<file path="config.mk">
export PLATFORM = asap7
export DESIGN_NAME = debug_loader_flat
export DESIGN_NICKNAME = d
export VERILOG_FILES = /design/src/rtl/debug_loader_if.sv /design/src/rtl/debug_loader.sv /design/src/flat_wrapper.sv
export SDC_FILE = /design/constraint.sdc
export NUM_CORES = 1
export LEC_CHECK = 0
export ABC_CLOCK_PERIOD_IN_PS = 600
export BUFFER_PORTS_ARGS = -buffer_cell BUFx2_ASAP7_75t_R
export CORE_MARGIN = 1.5
export CORE_UTILIZATION = 32
export CORNER = TC
export DETAILED_ROUTE_END_ITERATION = 10
export SYNTH_ARGS = -nofsm -noshare
export SYNTH_HDL_FRONTEND = slang
export SYNTH_SLANG_ARGS = --single-unit
</file>
<file path="constraint.sdc">
# times in ps, capacitances in fF
create_clock -name i_clk -period 600 [get_ports i_clk]
set_clock_uncertainty 20 [all_clocks]
set_input_delay 60 -clock i_clk [delete_from_list [all_inputs] [get_ports i_clk]]
set_output_delay 60 -clock i_clk [all_outputs]
set_load 5 [all_outputs]
</file>
<file path="src/rtl/debug_loader_if.sv">
// Byte-stream loader bus: UART-side receive strobe and pipeline status in,
// instruction memory write port and run-control status out.
`timescale 1ns/1ps
interface debug_loader_if;
    localparam int unsigned BYTE_W = 8;
    localparam int unsigned WORD_W = 32;

    logic [BYTE_W-1:0] i_rx_data;
    logic              i_rx_valid;
    logic              i_program_end;
    logic              o_write_instruction_mem;
    logic [WORD_W-1:0] o_instruction_mem_addr;
    logic [WORD_W-1:0] o_instruction_mem_data;
    logic              o_halt;
    logic              o_loaded;
    logic              o_error;

    modport master (
        output i_rx_data, i_rx_valid, i_program_end,
        input  o_write_instruction_mem, o_instruction_mem_addr, o_instruction_mem_data,
        input  o_halt, o_loaded, o_error
    );

    modport slave (
        input  i_rx_data, i_rx_valid, i_program_end,
        output o_write_instruction_mem, o_instruction_mem_addr, o_instruction_mem_data,
        output o_halt, o_loaded, o_error
    );
endinterface

</file>
<file path="src/rtl/debug_loader.sv">
// Debug loader: assembles received bytes into little-endian instruction words,
// writes them to instruction memory, and gates the pipeline (run / single-step).
`timescale 1ns/1ps
module debug_loader #(
    parameter int unsigned MEM_WORDS = 256,
    parameter logic [31:0] HALT_WORD = 32'hFFFF_FFFF
) (
    input  logic         i_clk,
    input  logic         i_reset,
    debug_loader_if.slave bus
);
    localparam int unsigned AW     = (MEM_WORDS > 1) ? $clog2(MEM_WORDS) : 1;
    localparam int unsigned WORD_W = 32;

    localparam logic [7:0] CMD_LOAD = 8'h4C;
    localparam logic [7:0] CMD_RUN  = 8'h52;
    localparam logic [7:0] CMD_STEP = 8'h53;
    localparam logic [7:0] CMD_HALT = 8'h48;

    localparam logic [AW-1:0] LAST_IDX = AW'(MEM_WORDS - 1);

    typedef enum logic [1:0] {
        ST_IDLE = 2'd0,
        ST_LOAD = 2'd1,
        ST_RUN  = 2'd2,
        ST_STEP = 2'd3
    } state_e;

    state_e              state_q, state_d;
    logic [1:0]          cnt_q, cnt_d;
    logic [23:0]         shift_q, shift_d;
    logic [AW-1:0]       widx_q, widx_d;
    logic                wr_q, wr_d;
    logic [WORD_W-1:0]   addr_q, addr_d;
    logic [WORD_W-1:0]   data_q, data_d;
    logic                loaded_q, loaded_d;
    logic                error_q, error_d;
    logic                halt_q, halt_d;
    logic [WORD_W-1:0]   word_c;

    // State and output registers
    always_ff @(posedge i_clk) begin
        if (!i_reset) begin
            state_q  <= ST_IDLE;
            cnt_q    <= 2'd0;
            shift_q  <= 24'd0;
            widx_q   <= '0;
            wr_q     <= 1'b0;
            addr_q   <= '0;
            data_q   <= '0;
            loaded_q <= 1'b0;
            error_q  <= 1'b0;
            halt_q   <= 1'b1;
        end else begin
            state_q  <= state_d;
            cnt_q    <= cnt_d;
            shift_q  <= shift_d;
            widx_q   <= widx_d;
            wr_q     <= wr_d;
            addr_q   <= addr_d;
            data_q   <= data_d;
            loaded_q <= loaded_d;
            error_q  <= error_d;
            halt_q   <= halt_d;
        end
    end

    // Next-state and next-output logic
    always_comb begin
        state_d  = state_q;
        cnt_d    = cnt_q;
        shift_d  = shift_q;
        widx_d   = widx_q;
        wr_d     = 1'b0;
        addr_d   = addr_q;
        data_d   = data_q;
        loaded_d = loaded_q;
        error_d  = error_q;
        word_c   = {bus.i_rx_data, shift_q};

        unique case (state_q)
            ST_IDLE: begin
                if (bus.i_rx_valid) begin
                    if (bus.i_rx_data == CMD_LOAD) begin
                        state_d  = ST_LOAD;
                        loaded_d = 1'b0;
                        error_d  = 1'b0;
                        widx_d   = '0;
                        cnt_d    = 2'd0;
                    end else if (loaded_q && bus.i_rx_data == CMD_RUN) begin
                        state_d = ST_RUN;
                    end else if (loaded_q && bus.i_rx_data == CMD_STEP) begin
                        state_d = ST_STEP;
                    end
                end
            end
            ST_LOAD: begin
                if (bus.i_rx_valid) begin
                    if (cnt_q == 2'd3) begin
                        // Fourth byte completes the word; the write strobe follows next cycle
                        cnt_d  = 2'd0;
                        wr_d   = 1'b1;
                        addr_d = WORD_W'(widx_q) << 2;
                        data_d = word_c;
                        if (word_c == HALT_WORD) begin
                            loaded_d = 1'b1;
                            state_d  = ST_IDLE;
                        end else if (widx_q == LAST_IDX) begin
                            error_d = 1'b1;
                            state_d = ST_IDLE;
                        end else begin
                            widx_d = widx_q + AW'(1);
                        end
                    end else begin
                        cnt_d = cnt_q + 2'd1;
                        unique case (cnt_q)
                            2'd0:    shift_d[7:0]   = bus.i_rx_data;
                            2'd1:    shift_d[15:8]  = bus.i_rx_data;
                            default: shift_d[23:16] = bus.i_rx_data;
                        endcase
                    end
                end
            end
            ST_RUN: begin
                if (bus.i_program_end || (bus.i_rx_valid && bus.i_rx_data == CMD_HALT)) begin
                    state_d = ST_IDLE;
                end
            end
            default: begin
                state_d = ST_IDLE;
            end
        endcase

        halt_d = (state_d == ST_IDLE) || (state_d == ST_LOAD);
    end

    assign bus.o_write_instruction_mem = wr_q;
    assign bus.o_instruction_mem_addr  = addr_q;
    assign bus.o_instruction_mem_data  = data_q;
    assign bus.o_halt                  = halt_q;
    assign bus.o_loaded                = loaded_q;
    assign bus.o_error                 = error_q;

endmodule

</file>
<file path="src/flat_wrapper.sv">
// flat-port wrapper written by rule: the top's interface ports become plain ports
module debug_loader_flat 
#(
    parameter int unsigned MEM_WORDS = 256,
    parameter logic [31:0] HALT_WORD = 32'hFFFF_FFFF
)
  (i_clk, i_reset, bus_i_rx_data, bus_i_rx_valid, bus_i_program_end, bus_o_write_instruction_mem, bus_o_instruction_mem_addr, bus_o_instruction_mem_data, bus_o_halt, bus_o_loaded, bus_o_error);
  debug_loader_if bus_i ();
  input  logic i_clk;
  input  logic i_reset;
  input wire logic [$bits(bus_i.i_rx_data)-1:0] bus_i_rx_data;
  input wire logic [$bits(bus_i.i_rx_valid)-1:0] bus_i_rx_valid;
  input wire logic [$bits(bus_i.i_program_end)-1:0] bus_i_program_end;
  output wire logic [$bits(bus_i.o_write_instruction_mem)-1:0] bus_o_write_instruction_mem;
  output wire logic [$bits(bus_i.o_instruction_mem_addr)-1:0] bus_o_instruction_mem_addr;
  output wire logic [$bits(bus_i.o_instruction_mem_data)-1:0] bus_o_instruction_mem_data;
  output wire logic [$bits(bus_i.o_halt)-1:0] bus_o_halt;
  output wire logic [$bits(bus_i.o_loaded)-1:0] bus_o_loaded;
  output wire logic [$bits(bus_i.o_error)-1:0] bus_o_error;
  assign bus_i.i_rx_data = bus_i_rx_data;
  assign bus_i.i_rx_valid = bus_i_rx_valid;
  assign bus_i.i_program_end = bus_i_program_end;
  assign bus_o_write_instruction_mem = bus_i.o_write_instruction_mem;
  assign bus_o_instruction_mem_addr = bus_i.o_instruction_mem_addr;
  assign bus_o_instruction_mem_data = bus_i.o_instruction_mem_data;
  assign bus_o_halt = bus_i.o_halt;
  assign bus_o_loaded = bus_i.o_loaded;
  assign bus_o_error = bus_i.o_error;
  debug_loader #(.MEM_WORDS(MEM_WORDS), .HALT_WORD(HALT_WORD)) u_core (.i_clk(i_clk), .i_reset(i_reset), .bus(bus_i));
endmodule
</file>
==> impl_metrics.py <==
metrics = {
    "outcome": {
        "status": "finished clean",
    },
    "power_and_ir_drop": {
        "vdd_drop_max_mv": 1.32,
        "power_density_nw_per_um2": 5120,
        "total_power_uw": 300,
        "power_leakage_uw": 0.0572,
    },
    "synthesis": {
        "yosysWarnings": 1,
        "synth_seq_cells": 80,
        "syn_area_sq_um": 51.9,
        "synthSimpleGateAreaFrac_pct": 22.1,
        "synth-xor-area-share_pct": 0,
        "synth_fa_ha_area_share_pct": 0,
        "synth_compound_area_share_pct": 19.9,
        "yosysUniqueCellTypes": 25,
        "syn-mean-instance-area_sq_um": 0.124,
        "synth_comb_area_leader": "simple AND/OR/NAND/NOR gates",
        "synth_cells": 418,
        "ys_seq_area_share_pct": 44.9,
    },
    "drt": {
        "avgRoutedWirePerCell_microns": 1.93,
        "drc": 0,
        "routed_wl_microns": 1080,
        "ant_nets": 0,
        "firstDrtPassIters": 4,
        "num_vias": 3579,
        "via_per_inst": 6.41,
        "drtIter0Drc": 71,
    },
    "sta": {
        "rsz0062_at_grt": "false",
        "max_freq_ghz": 2.75,
        "final-setup-viol-count": 0,
        "layout_min_cycle_time_ps": 363,
        "finalHoldViolCount": 0,
        "timing.final.crit_share_pct": 60.5,
        "tightest_slew_ps": 231,
        "maxSlewHeadroom_pct": 27.7,
        "setup_tns_ps": 0,
        "slew_viol_final": 0,
    },
    "setup_path": {
        "critical_path_class": "register to register",
        "rr_worst_depth": 5,
        "critPathRequiredTime_ps": 640,
        "r2r-end": "u_core.bus.o_instruction_mem_data[5]$_SDFFE_PN0P_",
        "cp_max_fo": 67,
        "r2r-start": "u_core.state_q[0]$_SDFF_PN0_",
        "endpoint_kind": "register",
        "rrSetupSlack_ps": 237,
        "critPathArrivalTime_ps": 403,
        "cp-start-kind": "register",
    },
    "place": {
        "place_congestion": 0.519,
        "dp_cells": 542,
        "portBuffers": 55,
        "place_hpwl_microns": 794,
    },
    "run": {
        "drv_cap": 0,
    },
    "clocking": {
        "worstSkewPairLatency_ps": 65,
        "cts_tree": "done",
        "path_clk_slew_ps": 27,
        "cts_root_buf": "BUFx4",
        "cts_sinks": 80,
        "htreeDepth": 3,
        "hold_buffers": 0,
        "cts_resized": 0,
        "clockBufferDepth": 2,
        "numCtsBuffers": 9,
        "postCtsSetupRepairBufs": 0,
    },
    "global_route": {
        "track_usage_pct": 5.24,
        "grt_max_degree": 68,
        "grt-ovfl-total": 0,
        "grt_pass1_vias": 3311,
        "grt_pass1_wl_microns": 1670,
    },
    "floorplan": {
        "initial_utilization_pct": 33.0,
        "die_w_microns": 15.7,
        "ios": 80,
        "die_area_sq_um": 248,
        "rows": 46,
        "fp.dieH_microns": 15.7,
        "core_sq_um": 158,
    },
    "finish": {
        "nets": 473,
        "fin_cells": 558,
        "n_fill_cell": 790,
        "areaGrowthSynthToFinish_pct": 12.9,
        "n_antenna_cell": 0,
        "drive_gt1_share_pct": 35.6,
    },
    "worst_hold_path": {
        "worstHoldPathCells": 2,
        "hold_start": "i_reset",
        "hold_path.class": "input port to register",
        "holdPathEnd": "u_core.cnt_q[1]$_SDFFE_PN0P_",
    },
}
[metal layers]
layer | GRT usage, % | vias to the layer above | wire length (microns)
M5 | 2.22 | 0 | 56
M2 | 11.1 | 1887 | 425
M6 | 0 | 0 | 0
M7 | 0 | - | 0
M3 | 10.2 | 199 | 509
M1 | - | 1434 | -
M4 | 2.07 | 59 | 85
[worst max path at each step]
stage | to | depth (start not counted) | from | slack (ps)
after floorplan | u_core.widx_q[1]$_SDFFE_PN0P_ | 6 | u_core.shift_q[14]$_SDFFE_PN0P_ | 283
after global placement | u_core.bus.o_instruction_mem_data[22]$_SDFFE_PN0P_ | 5 | u_core.state_q[0]$_SDFF_PN0_ | 248
after detailed placement | u_core.bus.o_instruction_mem_data[22]$_SDFFE_PN0P_ | 5 | u_core.state_q[0]$_SDFF_PN0_ | 241
after CTS | u_core.bus.o_instruction_mem_data[22]$_SDFFE_PN0P_ | 5 | u_core.state_q[0]$_SDFF_PN0_ | 241
after global routing | u_core.bus.o_instruction_mem_data[22]$_SDFFE_PN0P_ | 5 | u_core.state_q[0]$_SDFF_PN0_ | 227
final | u_core.bus.o_instruction_mem_data[5]$_SDFFE_PN0P_ | 5 | u_core.state_q[0]$_SDFF_PN0_ | 237
[synth_stat cells]
cell	n	share of area, %
AND2x2	3	0.51
AND3x1	12	2.0
AND4x1	2	0.39
AND5x1	2	0.45
AO21x1	8	1.3
AO21x2	1	0.20
AO221x2	3	0.93
AO31x2	1	0.45
AO32x1	2	0.45
AOI21x1	1	0.22
BUFx2	46	6.5
BUFx3	2	0.34
DFFHQNx1	80	45
INVx1	74	6.2
NAND2x1	60	10
NAND3x1	1	0.31
NOR2x1	5	0.84
OA211x2	67	15
OA21x2	4	0.79
OAI21x1	2	0.45
OR2x2	14	2.4
OR3x1	12	2.0
OR4x1	9	1.8
OR5x1	6	1.3
TIELOx1	1	0.084
[kinds of logic after synthesis]
kind of cell	Yosys count
other	1
AND/OR/NAND/NOR	126
AO/OA/AOI/OAI	89
flip-flops	80
buffers and inverters	122
[report_power, final]
group          switching, uW  leakage, uW  internal (uW)
registers             0.0443       0.0175            157
clock network           59.3      0.00327           71.8
logic                   10.4       0.0365           1.96
total                   69.8       0.0572            230
[layout make-up]
cell class	instances	area (sq um)	area share, %
flip-flops and latches	80	23.3	39.8
multi-input cells	215	21.8	37.2
repair buffers	57	4.18	7.13
inverters	74	3.24	5.52
well taps	92	2.68	4.57
clock buffers	13	2.07	3.53
tie cells	24	1.05	1.79
clock inverters	3	0.306	0.522
[layout by cell type, fill, tap and decap left out, drive strengths merged]
master	count
AND2	3
AND3	12
AND4	2
AND5	2
AO21	9
AO221	3
AO31	1
AO32	2
AOI21	1
BUF	70
DFFHQN	80
INV	77
NAND2	60
NAND3	1
NOR2	5
OA21	4
OA211	67
OAI21	2
OR2	14
OR3	12
OR4	9
OR5	6
TIELO	24
[state kept, by name, indices dropped and copies added (netlist names)]
register                            cells
u_core.cnt_q                            2
u_core.bus.o_error                      1
u_core.bus.o_write_instruction_mem      1
u_core.bus.o_halt                       1
u_core.widx_q                           8
u_core.shift_q                         24
u_core.bus.o_instruction_mem_data      32
u_core.bus.o_instruction_mem_addr       8
u_core.bus.o_loaded                     1
u_core.state_q                          2
[worst max-delay path: stages, from the launching register on]
cell and delay [ps]:
DFFHQNx1 78, INVx1 32, AND5x1 47, BUFx3 65
NAND2x1 22, OA211x2 45
[metrics by stage]
stage | worst slack (ps) | area [sq um] | hold slack, ps | util [%]
3_5_place_dp | 241 | 56.3 | 44.6 | 35.7
6_report | 237 | 58.7 | 11.4 | 37.2
2_1_floorplan | 283 | 53.0 | 38.9 | -
5_1_grt | 227 | 58.7 | 7.81 | 37.2
4_1_cts | 241 | 58.7 | 9.30 | 37.2
3_3_place_gp | 248 | 56.3 | 44.0 | 35.7
(Power assumes the default switching activity.)
